File: src/rtl/channel_tx_pkg.sv
// channel_tx_pkg: shared widths, the "no channel" code and FSM state encoding for the channel serializer
package channel_tx_pkg;
  localparam int CH_W = 4;
  localparam logic [CH_W-1:0] CH_NONE = 4'hF;
  typedef enum logic [2:0] {S_IDLE, S_START, S_DATA, S_PARITY, S_STOP} state_t;
endpackage

File: src/rtl/channel_frame_serializer_baud_tick_gen.sv
// baud_tick_gen: bit-period divider; bit_tick on count CLK_DIV-1, count held at 0 while run=0
//   clk, arst (async, active-low), run (enable), bit_tick (end of current bit period)
module baud_tick_gen #(
  parameter int CLK_DIV = 16
) (
  input  logic clk,
  input  logic arst,
  input  logic run,
  output logic bit_tick
);
  logic [15:0] cnt;
  assign bit_tick = run && cnt == 16'(CLK_DIV - 1);
  always_ff @(posedge clk or negedge arst)
    if (!arst) cnt <= '0;
    else cnt <= (!run || bit_tick) ? '0 : cnt + 16'd1;
endmodule

File: src/rtl/channel_frame_serializer.sv
// channel_frame_serializer: sends 4-bit channel codes as async frames (start, data LSB-first, [even parity], stop)
//   clk, arst (async, active-low); in_valid/in_data/in_ready upstream handshake, 4'hF dropped silently
//   tx registered serial line (idle high), busy = not IDLE, frame_done = last clk of final stop bit
//   CHANNEL_TX_PARITY_EN inserts an even-parity bit after the data bits
module channel_frame_serializer
  import channel_tx_pkg::*;
#(
  parameter int CLK_DIV   = 16,
  parameter int STOP_BITS = 1
) (
  input  logic            clk,
  input  logic            arst,
  input  logic            in_valid,
  input  logic [CH_W-1:0] in_data,
  output logic            in_ready,
  output logic            tx,
  output logic            busy,
  output logic            frame_done
);
  state_t state, nstate;
  logic [2:0] bcnt, nbcnt;
  logic [CH_W-1:0] sh, nsh;
  logic ntx, tick;
  assign busy = state != S_IDLE;
  assign in_ready = state == S_IDLE;
  baud_tick_gen #(.CLK_DIV(CLK_DIV)) u_baud (.clk(clk), .arst(arst), .run(busy), .bit_tick(tick));
`ifdef CHANNEL_TX_PARITY_EN
  logic par;
  // parity is captured at acceptance since the shift register is consumed by the time it is sent
  always_ff @(posedge clk or negedge arst)
    if (!arst) par <= 1'b0;
    else if (state == S_IDLE && in_valid) par <= ^in_data;
`endif
  always_comb begin
    nstate = state;
    nbcnt = bcnt;
    nsh = sh;
    ntx = tx;
    frame_done = 1'b0;
    case (state)
      S_IDLE:
        if (in_valid && in_data != CH_NONE) begin
          nstate = S_START;
          nsh = in_data;
          nbcnt = '0;
          ntx = 1'b0;
        end
      S_START:
        if (tick) begin
          nstate = S_DATA;
          ntx = sh[0];
          nsh = sh >> 1;
          nbcnt = '0;
        end
      S_DATA:
        if (tick) begin
          if (bcnt == 3'(CH_W - 1)) begin
            nbcnt = '0;
`ifdef CHANNEL_TX_PARITY_EN
            nstate = S_PARITY;
            ntx = par;
`else
            nstate = S_STOP;
            ntx = 1'b1;
`endif
          end else begin
            nbcnt = bcnt + 3'd1;
            ntx = sh[0];
            nsh = sh >> 1;
          end
        end
      S_PARITY:
        if (tick) begin
          nstate = S_STOP;
          ntx = 1'b1;
          nbcnt = '0;
        end
      S_STOP:
        if (tick) begin
          if (bcnt == 3'(STOP_BITS - 1)) begin
            nstate = S_IDLE;
            frame_done = 1'b1;
          end else nbcnt = bcnt + 3'd1;
          ntx = 1'b1;
        end
      default: nstate = S_IDLE;
    endcase
  end
  always_ff @(posedge clk or negedge arst)
    if (!arst) begin
      state <= S_IDLE;
      bcnt <= '0;
      sh <= '0;
      tx <= 1'b1;
    end else begin
      state <= nstate;
      bcnt <= nbcnt;
      sh <= nsh;
      tx <= ntx;
    end
endmodule
File: config.mk
export PLATFORM = ihp-sg13g2
export DESIGN_NAME = channel_frame_serializer
export DESIGN_NICKNAME = d
export VERILOG_FILES = /design/src/rtl/channel_tx_pkg.sv /design/src/rtl/channel_frame_serializer_baud_tick_gen.sv /design/src/rtl/channel_frame_serializer.sv
export SDC_FILE = /design/constraint.sdc
export NUM_CORES = 1
export LEC_CHECK = 0
export ABC_AREA = 1
export BUFFER_PORTS_ARGS = -buffer_cell sg13g2_buf_4
export CORE_MARGIN = 22
export CORE_UTILIZATION = 30
export CTS_CLUSTER_DIAMETER = 100
export CTS_CLUSTER_SIZE = 8
export DETAILED_ROUTE_END_ITERATION = 10
export PLACE_DENSITY = 0.52
export SLEW_MARGIN = 20
export SYNTH_ARGS = -nofsm -noshare
export SYNTH_HDL_FRONTEND = slang
export SYNTH_HIERARCHICAL = 1
export SYNTH_SLANG_ARGS = --single-unit
File: constraint.sdc
create_clock -name clk -period 2.2 [get_ports clk]
set_input_delay 0 -clock clk [delete_from_list [all_inputs] [get_ports clk]]
set_output_delay 0 -clock clk [all_outputs]
set_load 0.03 [all_outputs]
# Word-level counts from Yosys, hierarchy flattened
# Cells that the tools add are included.
# word_totals
reg_bits,27
latch_bits,0
ram_bits,0
mem_bits_ro,0
in_bits,7
word_cells,71
n_memories,0
# op_classes
n_addsub,2
n_mul,0
n_div,0
order_cmp,0
eq_ne,18
shifts,0
mux,30
bitwise_logic,0
reduce_logical,16
# ops
op,count
3-bit two-way mux,13
"16-bit by 1-bit adder with 16-bit output, second input constant",1
"16-bit by 4-bit equality test with 1-bit output, second input constant",1
16-bit two-way mux,1
4-bit two-way mux,4
3-bit case mux with 5 select lines,1
"2-bit by 1-bit != test with 1-bit output, second input constant",7
3-bit case mux with 4 select lines,1
4-bit case mux with 3 select lines,1
5-bit AND reduction,2
"3-bit by 2-bit equality test with 1-bit output, second input constant",3
1-bit two-way mux,8
"2-bit != test, second input constant",4
4-bit nonzero test,2
7-bit AND reduction,1
3-bit zero test,2
6-bit AND reduction,1
3-bit nonzero test,2
"4-bit != test, second input constant",1
1-bit case mux with 4 select lines,1
2-bit OR reduction,2
"3-bit by 1-bit adder with 3-bit output, second input constant",1
"3-bit by 1-bit equality test with 1-bit output, second input constant",1
"3-bit equality test, second input constant",1
3 further kinds,4

# Logic depth before layout (Yosys ltp)
# Gate-level depths: netlist of run 1.
# depth
depth_word,4
mapped_depth,13
depth_no_buf,12

# Hierarchy
# Netlist of run 1, hierarchy kept.
# modules_own_cells
module,n_inst,cells_each,area_per_inst_um2
baud_tick_gen,1,83,1355.4
channel_frame_serializer,1,100,1273.7

# Least setup slack after synthesis of run 1
# OpenSTA, ideal clock, no wires.
# synth_timing
kind,flip-flop to flip-flop
from,reg state[1]
to,reg u_baud.cnt[10]
setup_ps,132
arrival_time_ps,1318
t_required_ps,2068
path_slack_ps,750
path_stages_with_launch,12
path_buffers,1
path_cell_list,dfrbpq_1 > inv_2 > nand2_2 > nor2_2 > inv_1 > inv_1 > nor3_1 > and4_1 > nor2_1 > inv_1 > buf_1 > nor3_1
# synth_via
elab_chain_cells,4
# synth_rtl
item,line_no,text
"start, declared",channel_frame_serializer.sv:20,"state_t state, nstate;"
"start signal, assigned",channel_frame_serializer.sv:96,state <= nstate;
3-bit nonzero test,channel_frame_serializer.sv:24,assign busy = state != S_IDLE;
net busy,channel_frame_serializer.sv:17,"output logic busy,"
1-bit logical AND,channel_frame_serializer_baud_tick_gen.sv:12,assign bit_tick = run && cnt == 16'(CLK_DIV - 1);
net tick,channel_frame_serializer.sv:23,"logic ntx, tick;"
1-bit logical OR,channel_frame_serializer_baud_tick_gen.sv:15,else cnt <= (!run || bit_tick) ? '0 : cnt + 16'd1;
16-bit two-way mux,channel_frame_serializer_baud_tick_gen.sv:15,
"end signal, assigned",channel_frame_serializer_baud_tick_gen.sv:15,
"end, declared",channel_frame_serializer_baud_tick_gen.sv:11,logic [15:0] cnt;
# The timed path passes the listed nets, and every way through them passes these cells.
# A chain may end at the register's enable or synchronous reset.

# Worst setup path after layout of run 1
# layout_timing
from,reg state[1]
to,reg sh[1]
# layout_via
elab_chain_cells,4
# layout_rtl
item,line_no,text
3-bit nonzero test (*),channel_frame_serializer.sv:24,
1-bit logical AND (*),channel_frame_serializer_baud_tick_gen.sv:12,
net tick,channel_frame_serializer.sv:23,
2-bit by 1-bit != test with 1-bit output (no line),--,
5-bit AND reduction (no line) (*),--,
"end signal, assigned",channel_frame_serializer.sv:98,sh <= nsh;
"end, declared",channel_frame_serializer.sv:22,"logic [CH_W-1:0] sh, nsh;"
# Mark *: on every way through the listed nets, which the timed path passes. The rest lies on a longest branch.

==> results of run 1 <==
## flip-flops by register name (all words and copies together) (netlist names)
signal,cells
state,3
sh,4
bcnt,3
tx,1
u_baud/cnt,16
## where the power goes
part,switching (mW),internal (mW)
logic,0.363,0.197
clock network,0.103,0.0855
registers,0.0449,0.829
total,0.511,1.11
## kinds of logic after synthesis
family                 synth area share (%)
AO/OA/AOI/OAI                          4.69
buffers and inverters                  6.07
flip-flops                             50.3
AND/OR/NAND/NOR                        38.9
## worst min path at each step
stage | end | slack (ps) | cells past startpoint
after floorplan | bcnt[0] | 100 | 0
after global placement | sh[3] | 180 | 3
after detailed placement | sh[3] | 190 | 3
after CTS | u_baud/cnt[6] | 8 | 1
after global routing | sh[1] | 60 | 4
final | sh[0] | 60 | 4
## layout by cell type (no fill, tap or decap)
master / instances
o21ai_1: 10
dlygate4sd3_1: 2
nor2_1: 26
nor2_2: 2
nor2b_2: 2
or4_1: 1
a21oi_2: 1
and4_1: 1
nor3_1: 20
buf_4: 15
inv_2: 2
inv_1: 22
a21oi_1: 2
nand3_1: 10
buf_1: 5
dfrbpq_1: 27
nor4_1: 1
nand2b_2: 1
nand2_2: 4
nor2b_1: 4
and2_1: 1
nand4_1: 3
nand2_1: 34
nand2b_1: 3
nor3_2: 4
## stage by stage
stage	instances	hold WS, ps	setup slack [ps]	total power [mW]
after floorplan	183	97.0	750	1.31
after global placement	195	182	597	1.46
after detailed placement	195	194	629	1.45
after CTS	202	8.02	626	1.64
after global routing	203	61.7	418	1.75
final	203	62.9	636	1.62
## layer usage
layer   vias up  GRT usage [%]  wire, µm
Metal2      506           6.72      1900
Metal1      654              -         -
Metal4        0              0         6
Metal3        4           5.22      1910
Metal5        -              0         0
## area by class of cell
class / count / area (µm²)
multi-input cells: 130 / 1150
repair buffers: 17 / 214
inverters: 23 / 129
clock buffers: 5 / 72.6
clock inverters: 1 / 5.44
fillers: 570 / 5560
flip-flops and latches: 27 / 1320
## tightest hold or removal path, stage by stage
cell	delay, ps
buf_4	60
nand2b_1	80
o21ai_1	40
o21ai_1	50
==> impl_metrics.env, run 1 <==
export IMPL_grtUsageTotal_pct=2.95
export IMPL_clk_pin_slew_ps=50
export IMPL_crit_type="reg2reg"
export IMPL_drtIter0Drc=68
export IMPL_ir_drop_mv=4.84
export IMPL_worst_pin_slew_ps=332
export IMPL_cp_data_arrival_time_ps=1620
export IMPL_drc_errors=0
export IMPL_startpoint="state[1]"
export IMPL_antenna_found_initial=0
export IMPL_cp_num_cells=11
export IMPL_postRouteWirelength_um=3810
export IMPL_finish_utilization_pct=34.2
export IMPL_cts_htree_levels=2
export IMPL_cts_tree="built"
export IMPL_num_rows=24
export IMPL_p_leak_nw=355
export IMPL_ys_flop_type="dfrbpq_1"
export IMPL_cts_setup_buffers=0
export IMPL_ant_nets=0
export IMPL_area_growth_pct=9.94
export IMPL_hold_start="in_data[0]"
export IMPL_worstRegToRegCells=11
export IMPL_post_drt_via_cell_ratio=5.73
export IMPL_yosysUniqueCellTypes=25
export IMPL_power_density_nw_per_um2=562
export IMPL_grt_overflow_total=0
export IMPL_yosys_area_top_type_share_pct=50.3
export IMPL_via_count=1164
export IMPL_cts_buffers=5
export IMPL_hold_violations=0
export IMPL_cp_required_ps=2260
export IMPL_outcome="finished clean"
export IMPL_fin_crit_sh_pct=71.1
export IMPL_fin_area_um2=2890
export IMPL_ys_seq_area_share_pct=50.3
export IMPL_rr_endpoint="sh[1]"
export IMPL_cp_num_buf_inv=4
export IMPL_initial_core_util_pct=31.1
export IMPL_maxCapViolCount=0
export IMPL_fmax_mhz=639
export IMPL_yosys_area_top_type="dfrbpq_1"
export IMPL_synth_cells=183
export IMPL_die_area_um2=18900
export IMPL_path_common_cell="inv_1"
export IMPL_root_buffer="buf_4"
export IMPL_cp_max_fo=8
export IMPL_gp_congestion=0.488
export IMPL_place_hpwl_um=2970
export IMPL_setup_viol=0
export IMPL_final_net_count=211
export IMPL_ys_top_cells_by_area="dfrbpq_1 50%, nand2_1 9.4%, nor2_1 7.2%, nor3_1 6.9%, inv_1 4.3%"
export IMPL_ioPinCount=11
export IMPL_cts_sinks=27
export IMPL_wl_per_cell_um=18.8
export IMPL_start_kind="flop"
export IMPL_rsz0062_at_grt="false"
export IMPL_yosys_register_bits=27
export IMPL_tap_cells=0
export IMPL_max_stage_delay_ps=300
export IMPL_grt_pass1_wl_um=6400
export IMPL_r2r_start="state[1]"
export IMPL_die_h_um=138
export IMPL_period_minus_slack_ps=1560
export IMPL_slowest_stage="nand3_1"
export IMPL_clk_path_buf_depth=2
export IMPL_drv_slew=0
export IMPL_clock_skew_ps=2.45
export IMPL_drv_fanout=0
export IMPL_worstPathCellList="inv_2, nand2_2, nor2_2, inv_1, inv_1, nor3_1, and4_1, inv_1, nand3_1, nand3_1, o21ai_1"
export IMPL_synthesis_nets=190
export IMPL_post_cts_resized=0
export IMPL_yosys_top_cells_count="34 x nand2_1, 27 x dfrbpq_1, 26 x nor2_1, 21 x inv_1, 20 x nor3_1"
export IMPL_grt_pass1_vias=1200
export IMPL_ctsHoldBuffers=1
export IMPL_n_antenna_cell=0
export IMPL_coreArea_um2=8450
export IMPL_numPortBuffers=10
export IMPL_slew_headroom_pct=86.8
export IMPL_min_path_type="in2reg"
export IMPL_r2r_setup_slack_ps=640
export IMPL_drt_pass1_iterations=4
export IMPL_setup_tns_final_ps=0
export IMPL_path_delay_family="simple AND/OR/NAND/NOR gates"
export IMPL_synth_area_um2=2630
export IMPL_critPathCapture="sh[1]"
export IMPL_synth_area_per_cell_um2=14.4
export IMPL_grt_max_degree=9
export IMPL_drive_gt1_share_pct=15.3
export IMPL_yosys_warnings=4
export IMPL_chipWidth_um=138
export IMPL_dpl_cell_area_um2=2780
export IMPL_yosysMostFrequentCell="nand2_1"
export IMPL_end_kind="flop"
export IMPL_clock_latency_ps=190
(Power assumes the default switching activity.)
==> run 2, diff against run 1 <==
==> constraint.sdc (replaced) <==
create_clock -name clk -period 1.54 [get_ports clk]
set_input_delay 0 -clock clk [delete_from_list [all_inputs] [get_ports clk]]
set_output_delay 0 -clock clk [all_outputs]
set_load 0.03 [all_outputs]
==> impl_metrics.env, run 2 (same netlist as run 1, synthesis figures left out) <==
export IMPL_power_share_clock_pct=11.4
export IMPL_chipWidth_um=138
export IMPL_final_cell_mix="34 x nand2_1, 27 x dfrbpq_1, 26 x nor2_1, 22 x inv_1, 20 x nor3_1"
export IMPL_slew_headroom_pct=91.2
export IMPL_timing_hold_ws_ps=13.2
export IMPL_ant_nets=0
export IMPL_post_place_ws_ps=109
export IMPL_cts_buffers=5
export IMPL_cts_htree_levels=2
export IMPL_tap_cells=0
export IMPL_drv_fanout=0
export IMPL_period_minus_slack_ps=1390
export IMPL_end_kind="flop"
export IMPL_grt_max_degree=9
export IMPL_fmax_mhz=721
export IMPL_final_net_count=220
export IMPL_fin_crit_sh_pct=90.1
export IMPL_cts_sinks=27
export IMPL_drive_gt1_share_pct=14.6
export IMPL_drt_pass1_iterations=4
export IMPL_fin_area_um2=2950
export IMPL_coreArea_um2=8450
export IMPL_power_density_nw_per_um2=794
export IMPL_gp_congestion=0.485
export IMPL_setup_tns_final_ps=0
export IMPL_die_area_um2=18900
export IMPL_setup_slack_ps=152
export IMPL_antenna_found_initial=0
export IMPL_multi_input_area_um2=1150
export IMPL_drt_metal2_wl_um=1930
export IMPL_cp_max_fo=4
export IMPL_hold_violations=0
export IMPL_crit_type="reg2reg"
export IMPL_metal4RoutedLength_um=65
export IMPL_maxCapViolCount=0
export IMPL_cts_tree="built"
export IMPL_clock_latency_ps=190
export IMPL_dpl_cell_area_um2=2820
export IMPL_initial_core_util_pct=31.1
export IMPL_seq_area_um2=1320
export IMPL_final_common_cell="nand2_1"
export IMPL_grt_pass1_wl_um=6630
export IMPL_area_growth_pct=12.1
export IMPL_intPower_mw=1.61
export IMPL_drv_slew=0
export IMPL_grt_pass1_vias=1232
export IMPL_grtUsageTotal_pct=3.05
export IMPL_ioPinCount=11
export IMPL_drc_errors=0
export IMPL_drtIter0Drc=43
export IMPL_postRouteWirelength_um=3960
export IMPL_root_buffer="buf_4"
export IMPL_die_h_um=138
export IMPL_numPortBuffers=10
export IMPL_metal3WireLength_um=1960
export IMPL_num_rows=24
export IMPL_post_cts_resized=0
export IMPL_min_path_type="in2async"
export IMPL_cp_required_ps=1620
export IMPL_start_kind="flop"
export IMPL_largest_register_ffs=16
export IMPL_place_hpwl_um=3090
export IMPL_regMostFlops="u_baud/cnt"
export IMPL_outcome="finished clean"
export IMPL_setup_viol=0
export IMPL_worstRegToRegCells=9
export IMPL_rsz0062_at_grt="false"
export IMPL_p_sw_uw=731
export IMPL_worst_pin_slew_ps=221
export IMPL_n_antenna_cell=0
export IMPL_cp_data_arrival_time_ps=1470
export IMPL_p_seq_share_pct=53.4
export IMPL_p_sw_share_pct=31.2
export IMPL_p_leak_nw=352
export IMPL_grt_overflow_total=0
export IMPL_reg_top3="u_baud/cnt x16, sh x4"
export IMPL_clk_path_buf_depth=2
export IMPL_wl_per_cell_um=18.7
export IMPL_finish_utilization_pct=34.9
export IMPL_power_share_combinational_pct=35.3
export IMPL_clock_skew_ps=3.76
export IMPL_post_drt_via_cell_ratio=5.65
export IMPL_via_count=1197
export IMPL_ir_drop_mv=27.9
export IMPL_clk_pin_slew_ps=50
export IMPL_fillerInstances=565
[run 2: cell count changes in the layout (fill, tap and decap cells not counted)]
cell	delta
buf_1	+10
dlygate4sd3_1	-1
[run 2: worst paths after layout]
path / endpoint / slack (ps) / start
worst max-delay path: u_baud/cnt[15] / 150 / u_baud/cnt[0]
worst min-delay path: u_baud/cnt[6] / 10 / arst
worst max register to register: u_baud/cnt[15] / 150 / u_baud/cnt[0]
worst min register to register: u_baud/cnt[0] / 280 / u_baud/cnt[0]
max in group asynchronous: state[2] / 1240 / arst
min in group clk: sh[0] / 70 / in_data[0]
[run 2: critical path: stages (launching register included)]
cell      delay [ps]
dfrbpq_1         210
nand2_2           70
nor3_2            90
nand4_1          160
nor3_2           160
nand4_1          210
nor3_2           170
nand2_2           90
nand2b_2          40
nor2b_2           90
[run 2: metrics by stage]
step / power (mW) / cells
6_report: 2.34 / 212
3_5_place_dp: 2.10 / 200
4_1_cts: 2.37 / 207
5_1_grt: 2.51 / 212
3_3_place_gp: 2.11 / 200
2_1_floorplan: 1.87 / 183
[run 2: repair_timing]
action	4_1_cts	5_1_grt
hold buffers	1	0
endpoints found under the setup margin	0	2
setup buffers	0	5
hold endpoints to repair	1	0
[run 2: power groups by stage]
stage	logic (mW)	clock network [mW]	registers, mW
5_1_grt	0.946	0.306	1.26
3_3_place_gp	0.844	0	1.26
3_5_place_dp	0.833	0	1.27
2_1_floorplan	0.621	0	1.25
4_1_cts	0.839	0.279	1.25
6_report	0.826	0.266	1.25
[run 2: layout make-up]
cell class / instances / share of cell area [%]
repair buffers: 26 / 9.17
clock inverters: 1 / 0.185
flip-flops and latches: 27 / 44.9
clock buffers: 5 / 2.46
inverters: 23 / 4.37
multi-input cells: 130 / 38.9
[run 2: routing by layer]
| metal | track usage [%] | part of all wire, % | vias to the layer above |
|---|---|---|---|
| Metal5 | 0 | 0 | - |
| Metal4 | 0 | 1.6 | 0 |
| Metal3 | 5.41 | 50 | 6 |
| Metal2 | 6.94 | 49 | 518 |
| Metal1 | - | - | 673 |
==> run 3, diff against run 2 <==
==> constraint.sdc (replaced) <==
create_clock -name clk -period 1.4 [get_ports clk]
set_input_delay 0 -clock clk [delete_from_list [all_inputs] [get_ports clk]]
set_output_delay 0 -clock clk [all_outputs]
set_load 0.02 [all_outputs]
==> impl_metrics.env, run 3 (same netlist as run 1, synthesis figures left out) <==
export IMPL_fin_area_um2=2970
export IMPL_cts_htree_levels=2
export IMPL_hold_start="in_data[2]"
export IMPL_p_sw_share_pct=30.6
export IMPL_cts_tree="built"
export IMPL_drt_pass1_iterations=4
export IMPL_power_share_clock_pct=11.5
export IMPL_num_rows=24
export IMPL_wl_per_cell_um=18.4
export IMPL_dpl_cell_area_um2=2850
export IMPL_ioPinCount=11
export IMPL_slew_headroom_pct=90.9
export IMPL_drtIter0Drc=50
export IMPL_grt_pass1_vias=1203
export IMPL_outcome="finished clean"
export IMPL_cts_setup_buffers=0
export IMPL_reg_top3="u_baud/cnt x16, sh x4"
export IMPL_drt_metal2_wl_um=2050
export IMPL_clock_latency_ps=200
export IMPL_antenna_found_initial=0
export IMPL_drv_fanout=0
export IMPL_metal3WireLength_um=1840
export IMPL_ir_drop_mv=9.22
export IMPL_final_cell_mix="34 x nand2_1, 26 x nor2_1, 24 x dfrbpq_1, 22 x inv_1, 20 x nor3_1"
export IMPL_grtUsageTotal_pct=3.06
export IMPL_initial_core_util_pct=31.1
export IMPL_finish_utilization_pct=35.1
export IMPL_clk_path_buf_depth=2
export IMPL_min_to="sh[2]"
export IMPL_rsz0062_at_grt="true"
export IMPL_gp_congestion=0.490
export IMPL_clk_pin_slew_ps=50
export IMPL_r2r_setup_slack_ps=120
export IMPL_rr_endpoint="u_baud/cnt[15]"
export IMPL_worstRegToRegCells=9
export IMPL_n_antenna_cell=0
export IMPL_placed_cells=204
export IMPL_r2r_start="u_baud/cnt[0]"
export IMPL_worst_pin_slew_ps=228
export IMPL_largest_register_ffs=16
export IMPL_highest_layer="Metal4"
export IMPL_root_buffer="buf_4"
export IMPL_regMostFlops="u_baud/cnt"
export IMPL_via_count=1176
export IMPL_fmax_mhz=778
export IMPL_grt_pass1_wl_um=6670
export IMPL_drive_gt1_share_pct=17.5
export IMPL_end_kind="flop"
export IMPL_period_minus_slack_ps=1280
export IMPL_final_cell_count_no_fill=212
export IMPL_final_common_cell="nand2_1"
export IMPL_multi_input_area_um2=1150
export IMPL_seq_area_um2=1330
export IMPL_place_hpwl_um=3080
export IMPL_crit_type="reg2reg"
export IMPL_max_stage_delay_ps=200
export IMPL_grt_max_degree=9
export IMPL_cts_buffers=5
export IMPL_cp_required_ps=1480
export IMPL_drc_errors=0
export IMPL_cts_sinks=27
export IMPL_post_place_ws_ps=85.5
export IMPL_power_share_combinational_pct=35.0
export IMPL_p_leak_nw=350
export IMPL_intPower_mw=1.79
export IMPL_tap_cells=0
export IMPL_fillerInstances=570
export IMPL_die_h_um=138
export IMPL_path_common_cell="nor3_2"
export IMPL_numPortBuffers=10
export IMPL_postRouteWirelength_um=3910
export IMPL_setup_viol=0
export IMPL_timing_hold_ws_ps=60.1
export IMPL_drv_slew=0
export IMPL_setup_slack_ps=115
export IMPL_metal4RoutedLength_um=23
export IMPL_maxCapViolCount=0
export IMPL_power_density_nw_per_um2=869
export IMPL_post_drt_via_cell_ratio=5.55
export IMPL_area_growth_pct=12.8
export IMPL_hold_violations=0
export IMPL_chipWidth_um=138
export IMPL_die_area_um2=18900
export IMPL_clock_skew_ps=3.86
export IMPL_cp_max_fo=4
export IMPL_worstPathCellList="nand2_2, nor3_2, nand4_1, nor3_2, nand4_1, nor3_2, nand2_2, nand2b_2, nor2b_2"
export IMPL_cp_data_arrival_time_ps=1360
export IMPL_min_path_type="in2reg"
export IMPL_p_seq_share_pct=53.6
export IMPL_hold_path_depth=4
export IMPL_fin_crit_sh_pct=91.8
export IMPL_slowest_stage="dfrbpq_2"
export IMPL_final_net_count=220
export IMPL_p_sw_uw=789
export IMPL_coreArea_um2=8450
export IMPL_ant_nets=0
export IMPL_grt_overflow_total=0
export IMPL_start_kind="flop"
run 3: cell types whose count changed in the layout (fill, tap and decap cells not counted):
cell / delta
dfrbpq_1: -3
buf_1: -4
dlygate4sd3_1: +1
dfrbpq_2: +3
buf_2: +3
run 3: metal layers:
metal	vias up	GRT usage (%)
Metal3	7	5.04
Metal2	497	7.50
Metal4	0	0
Metal5	-	0
Metal1	672	-
run 3: through the flow:
step / TNS, ps / power [mW]
6_report: 0 / 2.58
5_1_grt: -42.5 / 2.76
4_1_cts: 0 / 2.60
3_5_place_dp: 0 / 2.30
3_3_place_gp: 0 / 2.31
2_1_floorplan: 0 / 2.03
run 3: cell type report:
| cell class | count | share of cell area (%) |
|---|---|---|
| Sequential cell | 27 | 44.8 |
| Multi-Input combinational cell | 130 | 38.7 |
| Timing Repair Buffer | 26 | 9.60 |
| Inverter | 23 | 4.34 |
| Clock buffer | 5 | 2.45 |
| Clock inverter | 1 | 0.183 |
run 3: how the worst max path moves through the flow:
| stage | to | slack, ps | from |
|---|---|---|---|
| floorplan | u_baud/cnt[10] | 30 | state[1] |
| global placement | u_baud/cnt[15] | 90 | u_baud/cnt[0] |
| detailed placement | u_baud/cnt[15] | 90 | u_baud/cnt[0] |
| CTS | u_baud/cnt[15] | 60 | u_baud/cnt[0] |
| global route | u_baud/cnt[15] | -30 | u_baud/cnt[0] |
| finish | u_baud/cnt[15] | 120 | u_baud/cnt[0] |
run 3: power groups by stage:
stage                     registers [mW]  clock network (mW)  logic (mW)
after global placement              1.39                   0       0.919
after global routing                1.39               0.339        1.03
after CTS                           1.38               0.309       0.916
after detailed placement            1.39                   0       0.911
final                               1.38               0.295       0.902
after floorplan                     1.37                   0       0.663
run 3: worst max-delay path: cells and delay by family (launching register included):
family / cells / cell delay, ps
DFF: 1 / 200
and+or+nand+nor: 9 / 970
run 3: repair_timing:
action	CTS	global route
endpoints found under the setup margin	0	4
hold buffers	2	0
hold endpoints to repair	2	0
gates resized for setup	0	4
